<file path="config.mk">
export PLATFORM = asap7
export DESIGN_NAME = frac_clk_div
export DESIGN_NICKNAME = d
export VERILOG_FILES = /design/src/rtl/frac_clk_div_pkg.sv /design/src/rtl/frac_div_acc.sv /design/src/rtl/frac_clk_div.sv
export SDC_FILE = /design/constraint.sdc
export NUM_CORES = 1
export LEC_CHECK = 0
export ABC_CLOCK_PERIOD_IN_PS = 745
export BUFFER_PORTS_ARGS = -buffer_cell BUFx3_ASAP7_75t_R
export CAP_MARGIN = 25
export CORE_UTILIZATION = 56
export CORNER = TC
export CTS_BUF_LIST = BUFx16f_ASAP7_75t_R
export DETAILED_ROUTE_END_ITERATION = 6
export PLACE_DENSITY = 0.91
export REMOVE_ABC_BUFFERS = 1
export SLEW_MARGIN = 20
export SYNTH_ARGS = -nofsm -noshare
export SYNTH_HDL_FRONTEND = slang
export SYNTH_SLANG_ARGS = --single-unit
</file>
<file path="constraint.sdc">
# times in ps, capacitances in fF
create_clock -name clk -period 745 [get_ports clk]
set_input_delay 111.75 -clock clk [delete_from_list [all_inputs] [get_ports clk]]
set_output_delay 111.75 -clock clk [all_outputs]
set_load 5 [all_outputs]
</file>
<file path="src/rtl/frac_clk_div_pkg.sv">
// Shared definitions for the fractional clock divider: FSM states, config reset
// defaults and the config legality check.
package frac_clk_div_pkg;

  typedef enum logic [0:0] {
    ST_IDLE = 1'b0,
    ST_RUN  = 1'b1
  } state_t;

  localparam int unsigned MIN_N = 32'd2;
  localparam int unsigned RST_M = 32'd0;
  localparam int unsigned RST_D = 32'd1;

  // A config is legal when N reaches the minimum, D is non-zero and M/D is a proper fraction.
  function automatic logic cfg_ok(input int unsigned n, input int unsigned m,
                                  input int unsigned d);
    return (n >= MIN_N) && (d != 32'd0) && (m < d);
  endfunction

endpackage

</file>
<file path="src/rtl/frac_div_acc.sv">
// Phase accumulator for the fractional divider; carry says the period that starts
// now is one cycle longer than N.
module frac_div_acc
  import frac_clk_div_pkg::*;
#(
  parameter int AW = 8
) (
  input  logic          clk,
  input  logic          rst,
  input  logic          clr,
  input  logic          step,
  input  logic [AW-1:0] m,
  input  logic [AW-1:0] d,
  output logic          carry
);

  logic [AW-1:0] acc;
  logic [AW:0]   sum;
  logic [AW:0]   wrap;

  // The sum is one bit wider than the accumulator so acc + M never overflows.
  always_comb begin
    sum   = {1'b0, acc} + {1'b0, m};
    wrap  = sum - {1'b0, d};
    carry = (sum >= {1'b0, d});
  end

  // Accumulator update once per period start; an abort clears it.
  always_ff @(posedge clk or posedge rst) begin
    if (rst) begin
      acc <= {AW{1'b0}};
    end else if (clr) begin
      acc <= {AW{1'b0}};
    end else if (step) begin
      acc <= carry ? wrap[AW-1:0] : sum[AW-1:0];
    end else begin
      acc <= acc;
    end
  end

endmodule

</file>
<file path="src/rtl/frac_clk_div.sv">
// Fractional clock divider: average period N + M/D clocks, each period N or N+1.
// Define FRAC_CLK_DIV_DUTY50_EN to shape div_clk to roughly 50% duty.
module frac_clk_div
  import frac_clk_div_pkg::*;
#(
  parameter int CW    = 8,
  parameter int AW    = 8,
  parameter int DEF_N = 5
) (
  input  logic          clk,
  input  logic          rst,
  input  logic          en,
  input  logic          cfg_load,
  input  logic [CW-1:0] div_int,
  input  logic [AW-1:0] frac_num,
  input  logic [AW-1:0] frac_den,
  output logic          div_pulse,
  output logic          div_clk,
  output logic          cfg_ack,
  output logic          cfg_err
);

  state_t        state, state_nx;
  logic [CW-1:0] cur_n, pend_n, eff_n;
  logic [AW-1:0] cur_m, pend_m, eff_m;
  logic [AW-1:0] cur_d, pend_d, eff_d;
  logic          pend;
  logic [CW:0]   cnt, cnt_nx, tgt, tgt_nx;
  logic          load_ok, start, bnd, abort, apply, carry;

  frac_div_acc #(.AW(AW)) u_acc (
    .clk   (clk),
    .rst   (rst),
    .clr   (abort),
    .step  (start | bnd),
    .m     (eff_m),
    .d     (eff_d),
    .carry (carry)
  );

  // Next-state, period boundary detection and effective-config selection.
  always_comb begin
    load_ok  = cfg_load && cfg_ok(32'(div_int), 32'(frac_num), 32'(frac_den));
    state_nx = state;
    start    = 1'b0;
    bnd      = 1'b0;
    abort    = 1'b0;
    eff_n    = cur_n;
    eff_m    = cur_m;
    eff_d    = cur_d;
    // A load landing on the boundary edge wins over an older pending value.
    if (load_ok) begin
      eff_n = div_int;
      eff_m = frac_num;
      eff_d = frac_den;
    end else if (pend) begin
      eff_n = pend_n;
      eff_m = pend_m;
      eff_d = pend_d;
    end else begin
      eff_n = cur_n;
    end
    case (state)
      ST_IDLE: begin
        if (en) begin
          state_nx = ST_RUN;
          start    = 1'b1;
        end else begin
          state_nx = ST_IDLE;
        end
      end
      ST_RUN: begin
        if (!en) begin
          state_nx = ST_IDLE;
          abort    = 1'b1;
        end else if (cnt == tgt) begin
          bnd = 1'b1;
        end else begin
          bnd = 1'b0;
        end
      end
      default: state_nx = ST_IDLE;
    endcase
    apply  = (load_ok || pend) && ((state == ST_IDLE) || abort || bnd);
    tgt_nx = {1'b0, eff_n} + {{CW{1'b0}}, carry};
    if (start || bnd) begin
      cnt_nx = {{CW{1'b0}}, 1'b1};
    end else if (state_nx == ST_IDLE) begin
      cnt_nx = {(CW+1){1'b0}};
    end else begin
      cnt_nx = cnt + {{CW{1'b0}}, 1'b1};
    end
  end

  // FSM, period counter, outputs and config shadow registers.
  always_ff @(posedge clk or posedge rst) begin
    if (rst) begin
      state     <= ST_IDLE;
      cnt       <= {(CW+1){1'b0}};
      tgt       <= (CW+1)'(DEF_N);
      cur_n     <= CW'(DEF_N);
      cur_m     <= AW'(RST_M);
      cur_d     <= AW'(RST_D);
      pend      <= 1'b0;
      pend_n    <= CW'(DEF_N);
      pend_m    <= AW'(RST_M);
      pend_d    <= AW'(RST_D);
      div_pulse <= 1'b0;
      cfg_ack   <= 1'b0;
      cfg_err   <= 1'b0;
    end else begin
      state     <= state_nx;
      cnt       <= cnt_nx;
      div_pulse <= bnd;
      cfg_ack   <= apply;
      if (start || bnd) begin
        tgt <= tgt_nx;
      end else begin
        tgt <= tgt;
      end
      if (apply) begin
        cur_n <= eff_n;
        cur_m <= eff_m;
        cur_d <= eff_d;
        pend  <= 1'b0;
      end else if (load_ok) begin
        pend_n <= div_int;
        pend_m <= frac_num;
        pend_d <= frac_den;
        pend   <= 1'b1;
      end else begin
        pend <= pend;
      end
      if (cfg_load) begin
        cfg_err <= !load_ok;
      end else begin
        cfg_err <= cfg_err;
      end
    end
  end

`ifdef FRAC_CLK_DIV_DUTY50_EN
  logic duty;

  // High from the boundary pulse through the first floor(P/2) cycles of the period.
  always_ff @(posedge clk or posedge rst) begin
    if (rst) begin
      duty <= 1'b0;
    end else if (bnd) begin
      duty <= 1'b1;
    end else if (state_nx != ST_RUN) begin
      duty <= 1'b0;
    end else if (cnt_nx > (tgt >> 1)) begin
      duty <= 1'b0;
    end else begin
      duty <= duty;
    end
  end

  assign div_clk = duty;
`else
  assign div_clk = div_pulse;
`endif

endmodule

</file>
After elaboration in Yosys (flattened, before gate mapping)
Cells that the tools add are included.
W data, S select, Z words.

operators by class
  add/sub/neg operators = 4
  bitwise gates (word level) = 3
  muxes and demuxes = 20
  reductions and logical operators = 13
  order comparisons = 3
  equality and inequality tests = 1

operators with widths
  cell                   count
  $mux W8                9
  $mux W9                2
  $add A8 B1 Y9          1
  $add A8 B8 Y9          1
  $add A9 B1 Y9 const B  1
  $eq A9 B9 Y1           1
  $ge A9 B8 Y1           1
  $mux W1                9
  $ge A8 B2 Y1 const B   1
  $lt A8 B8 Y1           1
  $reduce_bool A8 Y1     1
  $sub A8 B8 Y8          1
  $logic_and A1 B1 Y1    4
  $logic_or A1 B1 Y1     4
  $reduce_bool A2 Y1     2
  $not A1 Y1             2
  $reduce_and A2 Y1      1
  $logic_not A1 Y1       1
  $or A1 B1 Y1           1

storage, ports and cells
  bits in registers = 79
  input port bits = 28

Depth between registers and ports, before layout
Gate-level depths: netlist of run 1.

  word-level depth = 10
  mapped depth = 25
  gate-level depth less buffers = 19

By module
A second synthesis of run 1 with hierarchy kept.

second synthesis, totals
  cells, all modules = 617
  area total of the unflattened synthesis = 84.316 um^2

modules (own cells, without submodules)
  module        cells each  times used  area an instance (um^2)
  frac_clk_div  422         1           60.405
  frac_div_acc  195         1           23.911

Worst setup path after synthesis of run 1
OpenSTA, ideal clock, no wires.

  path kind = input to register
  start point = in frac_den[2]
  end point = reg u_acc.acc[4]
  arrival time = 820.5 ps
  data required time = 719.1 ps
  buffers on the path = 6
  path slack = -101.4 ps
  stages on the path = 25
  cells stage by stage = OR4x1 -> OA221x2 -> OA221x2 -> OAI21x1 -> BUFx6f -> BUFx4f -> BUFx2 -> BUFx2 -> AO21x1 -> FAx1 -> AND3x1 -> OA211x2 -> AOI211x1 -> AO33x2 -> OA222x2 -> NOR2x1 -> XNOR2x2 -> AO222x2 -> OA211x2 -> OR4x1 -> BUFx6f -> BUFx12f -> AND2x4 -> XNOR2x1 -> OAI22x1

on the way
  longest elaborated chain between the ends = 10
  elaborated cells between the ends (all ways) = 13
  classes of those cells = 2 x add/sub; 2 x order compare; 5 x mux; 4 x reduce/logical

ends and longest elaborated chain
  what                                                   line                source
  start: declaration                                     frac_clk_div.sv:16  input logic [AW-1:0] frac_den,
  branches (longest 7 deep; another with $add A8 B8 Y9)  --
  $mux W8 *                                              frac_div_acc.sv:35  acc <= carry ? wrap[AW-1:0] : sum[AW-1:0];
  $mux W8 *                                              frac_div_acc.sv:34  end else if (step) begin
  $mux W8 *                                              frac_div_acc.sv:32  end else if (clr) begin
  end signal: assignment                                 frac_div_acc.sv:31  acc <= {AW{1'b0}};
  end signal: assignment                                 frac_div_acc.sv:33  acc <= {AW{1'b0}};
  end signal: assignment                                 frac_div_acc.sv:35
  end: declaration                                       frac_div_acc.sv:17  logic [AW-1:0] acc;

Mark *: on every way between the ends. The select of a mux whose other input is x is not followed.
A chain may end at the register's enable or synchronous reset.

Final worst setup path of run 1
  start point = in frac_den[2]
  end point = reg u_acc.acc[5]

Same word-level chain as after synthesis.

==> metrics.md, run 1 <==
| Metric | Value |
|---|---|
| Worst-Margin Slew | `167 ps` |
| Global route overflow | `0` |
| Slew headroom | `47.9%` |
| Max Fclk | `1.33 GHz` |
| Tot Pwr | `0.000920 W` |
| Tot GR Track Use | `11.0%` |
| Number of fill cells | `612` |
| Worst R2R Setup Slack | `87 ps` |
| Initial DRT Pass Iterations | `4` |
| Clk buf depth | `2` |
| Hold crit path type | `reg -> reg` |
| Vias | `6152` |
| Most frequent cells in the layout | `BUFx3 (101), DFFASRHQNx1 (79), TIEHIx1 (79), NAND2x1 (62), INVx1 (59)` |
| Lkg Pwr | `72.8 nW` |
| Drt total wl | `1730 um` |
| Failing checks | `negative setup slack` |
| Final worst slack | `-8.37 ps` |
| Reg2Reg Depth | `18` |
| Reg2reg end | `u_acc.acc[5]` |
| Clock Skew | `5.18 ps` |
| M2 Wirelength | `551 um` |
| Die W | `14.1 um` |
| R2R Path Start | `pend` |
| Clock Latency Late Sink | `50 ps` |
| Period utilisation layout | `101%` |
| DR DRC count | `0` |
| Distinct cell type count after synthesis | `47` |
| CTS tree | `done` |
| Status | `finished with violations` |
| Primary FF master, synth | `DFFASRHQNx1` |
| M4 routed WL | `177 um` |
| Yosys warnings | `1` |
| Port Buffer Count | `31` |
| Area growth, synth to finish | `21.3%` |
| Syn avg cell area | `0.140 sq um` |
| Gpl congestion | `0.603` |
| N_diodes | `0` |
| CTS Buf Count | `9` |
| Cells after synthesis | `581` |
| Crit path to | `u_acc.acc[5]` |
| Number of placement rows | `44` |
| IO Count | `32` |
| Placed Instances | `816` |
| Arrival @ worst endpoint | `772 ps` |
| Worst hold stages | `1` |
| Commonest non-fill, non-tap cell in the layout | `BUFx3` |
| Slew Limit Fails | `0` |
| CTS sink cnt | `79` |
| M3 wire len | `949 um` |
| Core region area | `142 sq um` |
| CP Class | `in -> reg` |
| H-tree depth | `3` |
| Non-filler instance count after layout | `841` |
| Final setup viols | `12` |
| WL/cell | `2.06 um` |
| DRT iter0 DRCs | `114` |
| Peak supply drop | `0.00380 V` |
| First-pass GRT wire length | `2770 um` |
| Die Area | `198 sq um` |
| Async set or reset register ratio after synthesis | `100%` |
| Via count of the first global-routing pass | `5726` |
| Clk root buf | `BUFx16f` |
| Synth Cell Area | `81.4 sq um` |
| Initial Util | `57.2%` |
| Crit path from | `frac_den[2]` |
| Worst-path maximum fanout | `6` |
| Layout cell share with drive strength beyond 1 | `42.9%` |
| Detail Route Antenna Nets | `0` |
| Die Height | `14.1 um` |
| Dpl hpwl | `1270 um` |
| Largest net degree at the start of global routing | `52` |
| Max-cap violations | `0` |
| Endpoint class of the critical path | `flip-flop` |
| Crit start category | `primary input` |
| Critical Path RT | `764 ps` |
| FF+latch count, synth | `79` |
| Final hold vios | `0` |
| NumNets Final | `780` |
| Final min period | `753 ps` |
| PwrDens | `9320 nW/um^2` |
| Number of vias per cell | `7.32` |
| Reg clk slew, reported paths | `11 ps` |
| Unrepaired setup endpoints after global routing | `yes` |
| Seq/Total Area, Yosys | `36.8%` |
-- stage by stage --
step / worst slack, ps / utilization, % / hold WS (ps) / instance area [sq um] / TNS, ps
2_1_floorplan: -160 / - / 61.0 / 81.8 / -2518
5_1_grt: -14.0 / 69.3 / 68.3 / 98.7 / -134
3_3_place_gp: -46.5 / 65.7 / 64.1 / 93.5 / -660
4_1_cts: -3.10 / 68.9 / 64.5 / 98.2 / -11.9
3_5_place_dp: -57.4 / 65.7 / 64.7 / 93.5 / -864
6_report: -8.37 / 69.3 / 66.1 / 98.7 / -37.4
-- timing repair --
item,4_1_cts,5_1_grt
hold buffers,0,0
setup endpoints to repair,16,17
gates resized for setup,18,4
setup buffers,4,2
pin swaps,19,8
cloned,1,0
-- routing by layer --
layer	vias to the layer above	GRT usage, %	part of all wire [%]
M7	-	0	0
M6	0	0	0
M5	0	3.82	3.1
M4	56	2.29	10
M3	429	24.0	55
M2	3440	23.5	32
M1	2227	-	-
-- cell families after synthesis --
kind of cell	share of synthesized area, %
xor gates and xnor gates	8.40
other	0.0537
DFF	36.8
buffers and inverters	6.93
AOI/OAI and AO/OA	28.0
and+or+nand+nor	18.0
adders and majority gates	1.84
-- report_power, final --
group | internal (W) | switching, W
combinational | 0.000332 | 0.000251
clock | 0.0000863 | 0.0000561
sequential | 0.000163 | 0.0000322
-- registers in the layout (all words and copies together) (netlist names) --
register	count
div_clk	1
cur_m	8
cur_n	8
cnt	9
cfg_ack	1
u_acc.acc	8
cur_d	8
tgt	9
pend_d	8
state	1
pend	1
cfg_err	1
pend_n	8
pend_m	8
-- Yosys cell counts, types with 2 or more instances --
master	number	share of area, %
OR4x1	6	0.75
OR2x2	9	0.97
BUFx2	28	2.5
NOR2x1	8	0.86
AND4x1	4	0.50
OA211x2	31	4.4
AO211x2	7	2.0
NAND2x1	64	6.9
OA22x2	2	0.36
AO21x2	2	0.25
AO21x1	46	4.9
DFFASRHQNx1	79	37
OA221x2	2	0.57
BUFx4f	2	0.29
AND2x2	34	3.7
OR3x1	9	0.97
AO222x2	2	0.43
AOI21x1	21	3.0
AND2x4	2	0.36
XNOR2x2	23	4.5
XNOR2x1	7	1.5
OAI22x1	8	1.4
OA21x2	51	6.4
FAx1	4	1.0
AND3x1	22	2.4
XOR2x2	12	2.4
INVx1	59	3.2
BUFx6f	3	0.54
OAI21x1	4	0.57
AOI22x1	4	0.72
MAJx3	2	0.36
AOI211x1	4	0.86
OA222x2	2	0.43
NAND3x1	2	0.39
MAJx2	3	0.48
AO22x1	2	0.32
-- area by class of cell --
cell class	instances	area, sq um	share of cell area [%]
Clock buffer	9	2.89	2.92
Tap cell	88	2.57	2.60
Sequential cell	79	29.9	30.3
Clock inverter	7	0.510	0.517
Inverter	59	2.61	2.64
Timing Repair Buffer	113	10.7	10.8
Multi-Input combinational cell	407	46.1	46.7
Tie cell	79	3.46	3.50
-- critical path: stages --
cell and delay (ps):
BUFx12f 13, OR4x1 43, OA221x2 40, OA221x2 31, OA211x2 40, AO21x2 31, FAx1 35, AND3x1 31
OA211x2 28, AOI211x1 10, AO33x2 46, OA222x2 33, NOR2x1 16, XNOR2x2 41, AO222x2 45, OA211x2 33
OR4x2 55, BUFx6f 27, AND2x4 20, XNOR2x1 20, OAI22x1 15
-- worst min path at each step --
| stage | from | to | slack, ps |
|---|---|---|---|
| floorplan | u_acc.acc[0] | u_acc.acc[0] | 61 |
| global placement | pend_m[3] | pend_m[3] | 64 |
| detailed placement | pend_m[3] | pend_m[3] | 65 |
| CTS | pend_m[3] | pend_m[3] | 64 |
| global route | pend_m[3] | pend_m[3] | 68 |
| finish | pend_m[3] | pend_m[3] | 66 |
(Power assumes the default switching activity.)
==> run 2, diff against run 1 <==
- PLACE_DENSITY: 0.91 -> 0.79
==> metrics.md, run 2 (synthesis gave the netlist of run 1 again) <==
| Metric | Value |
|---|---|
| Drt total wl | `1660 um (-4.0%)` |
| IO Count | `32 (unchanged)` |
| Peak supply drop | `0.00283 V (-26%)` |
| DR DRC count | `0 (unchanged)` |
| Lkg Pwr | `71.7 nW (-1.5%)` |
| Top flop regs | `cnt (9), tgt (9)` |
| Slew headroom | `33.4% (-14 points)` |
| Status | `finished with violations` |
| CTS tree | `done` |
| Clk buf depth | `2 (unchanged)` |
| Layout cell share with drive strength beyond 1 | `42.4% (-0.48 points)` |
| Port Buffer Count | `31 (unchanged)` |
| Core region area | `142 sq um (unchanged)` |
| Worst hold stages | `1 (unchanged)` |
| Number of vias per cell | `7.12 (-2.7%)` |
| Detail Route Antenna Nets | `0 (unchanged)` |
| Final worst slack | `-6.50 ps (+1.88 ps)` |
| Initial Util | `57.2% (unchanged)` |
| Clk root buf | `BUFx16f` |
| Die Height | `14.1 um (unchanged)` |
| Failing checks | `negative setup slack` |
| CTS sink cnt | `79 (unchanged)` |
| Die W | `14.1 um (unchanged)` |
| Clock Skew | `3.89 ps (-1.28 ps)` |
| Final min period | `751 ps (-1.88 ps)` |
| Largest net degree at the start of global routing | `59 (+13%)` |
| Max Fclk | `1.33 GHz (+0.25%)` |
| Worst-path maximum fanout | `5 (-1)` |
| Tot GR Track Use | `10.6% (-0.38 points)` |
| Crit start category | `primary input` |
| M2 Wirelength | `561 um (+1.8%)` |
| Vias | `5929 (-3.6%)` |
| Worst hold margin | `64.4 ps (-1.67 ps)` |
| Final setup viols | `11 (-1)` |
| CP Class | `in -> reg` |
| Global route overflow | `0 (unchanged)` |
| Final hold vios | `0 (unchanged)` |
| Reg2Reg Depth | `18 (unchanged)` |
| Gpl congestion | `0.570 (-5.6%)` |
| Period utilisation layout | `101% (-0.25 points)` |
| DRT iter0 DRCs | `149 (+31%)` |
| Via count of the first global-routing pass | `5512 (-3.7%)` |
| PwrDens | `9430 nW/um^2 (+1.2%)` |
| Core Util, Final | `68.9% (-0.47 points)` |
| First-pass GRT wire length | `2670 um (-3.8%)` |
| Number of placement rows | `44 (unchanged)` |
| Worst-Margin Slew | `213 ps (+46.3 ps)` |
| CTS Buf Count | `9 (unchanged)` |
| Endpoint class of the critical path | `flip-flop` |
| Area growth, synth to finish | `20.5%` |
| Dpl hpwl | `1250 um (-2.1%)` |
| Reg clk slew, reported paths | `12 ps (about the same)` |
| Commonest non-fill, non-tap cell in the layout | `BUFx3` |
| WL/cell | `2.00 um (-3.1%)` |
| Clock Latency Late Sink | `48 ps (about the same)` |
| Arrival @ worst endpoint | `770 ps (-2 ps)` |
| Slew Limit Fails | `0 (unchanged)` |
| NumNets Final | `773 (-0.90%)` |
| Initial DRT Pass Iterations | `3 (-1)` |
| Unrepaired setup endpoints after global routing | `yes` |
| Most frequent cells in the layout | `BUFx3 (96), DFFASRHQNx1 (79), TIEHIx1 (79), NAND2x1 (60), INVx1 (58)` |
| Critical Path RT | `763 ps (about the same)` |
| Hold crit path type | `reg -> reg` |
| Tot Pwr | `0.000925 W (+0.48%)` |
| M4 routed WL | `168 um (-5.1%)` |
| H-tree depth | `3 (unchanged)` |
| Max-cap violations | `0 (unchanged)` |
| Die Area | `198 sq um (unchanged)` |
| N_diodes | `0 (unchanged)` |
| M3 wire len | `885 um (-6.7%)` |
run 2: worst paths after layout:
path | from | end | slack, ps
setup / recovery | frac_den[7] | u_acc.acc[4] | -6
hold / removal | pend_m[3] | pend_m[3] | 64
setup reg to reg | pend | u_acc.acc[4] | 76
hold reg to reg | pend_m[3] | pend_m[3] | 64
max in group asynchronous | rst | cur_d[0] | 468
min in group asynchronous | rst | pend_m[1] | 86
run 2: final cells by class:
type,instances,area (sq um)
multi-input combinational,407,46.2
fill,706,44.4
sequential,79,29.9
timing repair buffer,106,9.94
tie,79,3.46
clock buffer,9,2.89
inverter,59,2.60
tap,88,2.57
clock inverter,6,0.481
run 2: metrics by stage:
stage | setup TNS [ps] | setup WS, ps | cell area [sq um] | cells
after floorplan | -2518 | -160 | 81.8 | 624
after global routing | -268 | -20.5 | 98.1 | 833
after CTS | -27.0 | -5.08 | 97.9 | 832
after global placement | -641 | -45.4 | 93.3 | 813
after detailed placement | -781 | -53.4 | 93.3 | 813
final | -39.7 | -6.50 | 98.1 | 833
run 2: critical path, stage by stage:
cell	delay [ps]
BUFx12f	14
OR4x1	41
OA221x2	39
OA221x2	28
OA211x2	38
AO21x1	30
FAx1	42
AND3x1	31
OA211x2	27
AOI211x1	11
AO33x2	46
OA222x2	33
NOR2x1	15
XNOR2x2	40
AO222x2	45
OA211x2	33
OR4x1	53
BUFx6f	30
AND2x4	20
XNOR2x1	20
OAI22x1	15
run 2: per-layer routing:
| metal | vias to the layer above | track usage (%) | share of wire (%) |
|---|---|---|---|
| M3 | 356 | 23.1 | 53 |
| M1 | 2211 | - | - |
| M7 | - | 0 | 0 |
| M5 | 0 | 3.00 | 2.7 |
| M2 | 3323 | 23.5 | 34 |
| M6 | 0 | 0 | 0 |
| M4 | 39 | 2.00 | 10 |
run 2: where the power goes:
| group | switching, W | internal [W] | leakage [nW] |
|---|---|---|---|
| Clock | 0.0000559 | 0.0000862 | 5.14 |
| Combinational | 0.000250 | 0.000337 | 52.5 |
| Sequential | 0.0000323 | 0.000163 | 14.1 |
| Total | 0.000338 | 0.000586 | 71.7 |
run 2: timing repair:
action                     4_1_cts  5_1_grt
pin swaps                       23       11
setup endpoints to repair        9       17
resized for setup               22        2
cloned                           1        0
setup buffers                    3        1
hold buffers                     0        0
==> run 3, diff against run 2 <==
- SETUP_SLACK_MARGIN: default -> 30.0
==> metrics.md, run 3 (synthesis gave the netlist of run 1 again) <==
| Metric | Value |
|---|---|
| NumNets Final | `773 (unchanged)` |
| M4 routed WL | `169 um (+0.60%)` |
| Final min period | `751 ps (-0.261 ps)` |
| Crit-path cells | `BUFx12f > OR4x1 > OA221x2 > OA221x2 > OA211x2 > AO21x1 > FAx1 > AND3x1 > OA211x2 > AOI211x1 > AO33x2 > OA222x2 > NOR2x1 > XNOR2x2 > AO222x2 > OA211x2 > OR4x1 > BUFx6f > AND2x4 > XNOR2x1 > OAI22x1` |
| Reg2reg end | `u_acc.acc[4]` |
| Worst-path maximum fanout | `5 (unchanged)` |
| H-tree depth | `3 (unchanged)` |
| Clock Latency Late Sink | `48 ps (about the same)` |
| Top flop regs | `cnt (9), tgt (9)` |
| Crit start category | `primary input` |
| Number of vias per cell | `7.10 (-0.19%)` |
| Endpoint class of the critical path | `flip-flop` |
| Hold path start | `pend_m[3]` |
| Tot Pwr | `0.000921 W (-0.39%)` |
| Core region area | `142 sq um (unchanged)` |
| Worst R2R Setup Slack | `75 ps (about the same)` |
| Worst hold stages | `1 (unchanged)` |
| Tot GR Track Use | `10.6% (unchanged)` |
| Max-cap violations | `0 (unchanged)` |
| Slew Limit Fails | `0 (unchanged)` |
| N_diodes | `0 (unchanged)` |
| Reg clk slew, reported paths | `12 ps (about the same)` |
| Global route overflow | `0 (unchanged)` |
| Port Buffer Count | `31 (unchanged)` |
| Lkg Pwr | `71.6 nW (about the same)` |
| R2R Path Start | `pend` |
| Worst hold margin | `64.6 ps (+0.180 ps)` |
| Reg2Reg Depth | `18 (unchanged)` |
| Worst-Margin Slew | `212 ps (-0.928 ps)` |
| Hold-fix buffers, CTS | `0 (unchanged)` |
| CP Class | `in -> reg` |
| CTS Buf Count | `9 (unchanged)` |
| PwrDens | `9400 nW/um^2 (-0.33%)` |
| Slowest-stage cell, CP | `OR4x1` |
| Number of placement rows | `44 (unchanged)` |
| Critical Path RT | `763 ps (about the same)` |
| Clk root buf | `BUFx16f` |
| Drt total wl | `1660 um (about the same)` |
| Slew headroom | `33.7% (+0.29 points)` |
| Setup WS pre-CTS | `-53.4 ps (unchanged)` |
| M3 wire len | `884 um (-0.11%)` |
| M2 Wirelength | `560 um (-0.18%)` |
| Status | `finished with violations` |
| Initial DRT Pass Iterations | `4 (+1)` |
| Non-filler instance count after layout | `833 (unchanged)` |
| Placed Instances | `813 (unchanged)` |
| CTS tree | `done` |
| First-pass GRT wire length | `2670 um (unchanged)` |
| DR DRC count | `0 (unchanged)` |
| Unrepaired setup endpoints after global routing | `yes` |
| Final hold vios | `0 (unchanged)` |
| Arrival @ worst endpoint | `770 ps (about the same)` |
| Most frequent CP cell | `OA211x2` |
| CTS sink cnt | `79 (unchanged)` |
| Die Height | `14.1 um (unchanged)` |
| Clk buf depth | `2 (unchanged)` |
| Peak supply drop | `0.00282 V (-0.10%)` |
| Failing checks | `negative setup slack` |
| Detail Route Antenna Nets | `0 (unchanged)` |
| DRT iter0 DRCs | `174 (+17%)` |
| IO Count | `32 (unchanged)` |
| Period utilisation layout | `101% (about the same)` |
| Worst Hold End | `pend_m[3]` |
| Dpl hpwl | `1250 um (unchanged)` |
| Final setup TNS | `-33.8 ps (+5.88 ps)` |
| Layout cell share with drive strength beyond 1 | `42.3% (-0.13 points)` |
| Clock Skew | `3.86 ps (-0.0319 ps)` |
| Final setup viols | `10 (-1)` |
| Area growth, synth to finish | `20.4% (about the same)` |
| Slowest cell delay on critical path | `53 ps (about the same)` |
| Number of fill cells | `707 (+0.14%)` |
| Max Fclk | `1.33 GHz (about the same)` |
| Final worst slack | `-6.24 ps (+0.261 ps)` |
| Largest net degree at the start of global routing | `59 (unchanged)` |
| Die Area | `198 sq um (unchanged)` |
| Gpl congestion | `0.570 (unchanged)` |
| Hold crit path type | `reg -> reg` |
| WL/cell | `1.99 um (about the same)` |
| Die W | `14.1 um (unchanged)` |
| Initial Util | `57.2% (unchanged)` |
| Via count of the first global-routing pass | `5512 (unchanged)` |
| Vias | `5918 (-0.19%)` |
| Most frequent cells in the layout | `BUFx3 (96), DFFASRHQNx1 (79), TIEHIx1 (79), NAND2x1 (61), INVx1 (58)` |
| Commonest non-fill, non-tap cell in the layout | `BUFx3` |
-- run 3: cell types whose count changed in the layout (fill, tap and decap cells not counted) --
cell and change:
NAND2x1 +1, NAND2x2 -1
-- run 3: layout make-up --
type,count,area [sq um],area share [%]
Clock buffer,9,2.89,2.95
Tie cell,79,3.46,3.53
Clock inverter,6,0.481,0.491
Inverter,59,2.60,2.65
Multi-Input combinational cell,407,46.1,47.1
Timing Repair Buffer,106,9.94,10.1
Tap cell,88,2.57,2.62
Sequential cell,79,29.9,30.6
-- run 3: worst max-delay path, delay by kind of cell --
kind | cells | cell delay [ps]
compound gates | 11 | 347
xor+xnor | 2 | 60
fa+ha+maj | 1 | 42
buf+inv | 2 | 44
simple gates | 5 | 160
-- run 3: how the worst max path moves through the flow --
| stage | startpoint | endpoint | slack [ps] |
|---|---|---|---|
| 4_1_cts | frac_den[7] | u_acc.acc[5] | -5 |
| 3_3_place_gp | frac_den[6] | u_acc.acc[5] | -45 |
| 5_1_grt | frac_den[7] | u_acc.acc[5] | -21 |
| 6_report | frac_den[7] | u_acc.acc[4] | -6 |
| 2_1_floorplan | frac_num[7] | tgt[5] | -160 |
| 3_5_place_dp | frac_den[7] | u_acc.acc[5] | -53 |
-- run 3: what timing repair did --
item                       4_1_cts  5_1_grt
setup buffers                    4        0
resized for setup               23        0
setup endpoints to repair       17       17
pin swaps                       28        6
gates cloned                     1        0
-- run 3: metrics by stage --
| stage | instance area (sq um) | util (%) |
|---|---|---|
| 2_1_floorplan | 81.8 | - |
| 3_3_place_gp | 93.3 | 65.5 |
| 3_5_place_dp | 93.3 | 65.5 |
| 4_1_cts | 98.0 | 68.8 |
| 5_1_grt | 98.0 | 68.8 |
| 6_report | 98.0 | 68.8 |
-- run 3: report_power, final --
group,internal [W],switching [W]
logic,0.000336,0.000248
registers,0.000163,0.0000322
clock network,0.0000862,0.0000558
-- run 3: per-layer routing --
layer  vias to the layer above  part of all wire [%]  global-route usage (%)
M1                        2211                     -                       -
M2                        3324                    34                    23.5
M3                         340                    53                    23.1
M4                          43                    10                    2.00
M5                           0                   2.8                    3.00
M6                           0                     0                       0
M7                           -                     0                       0
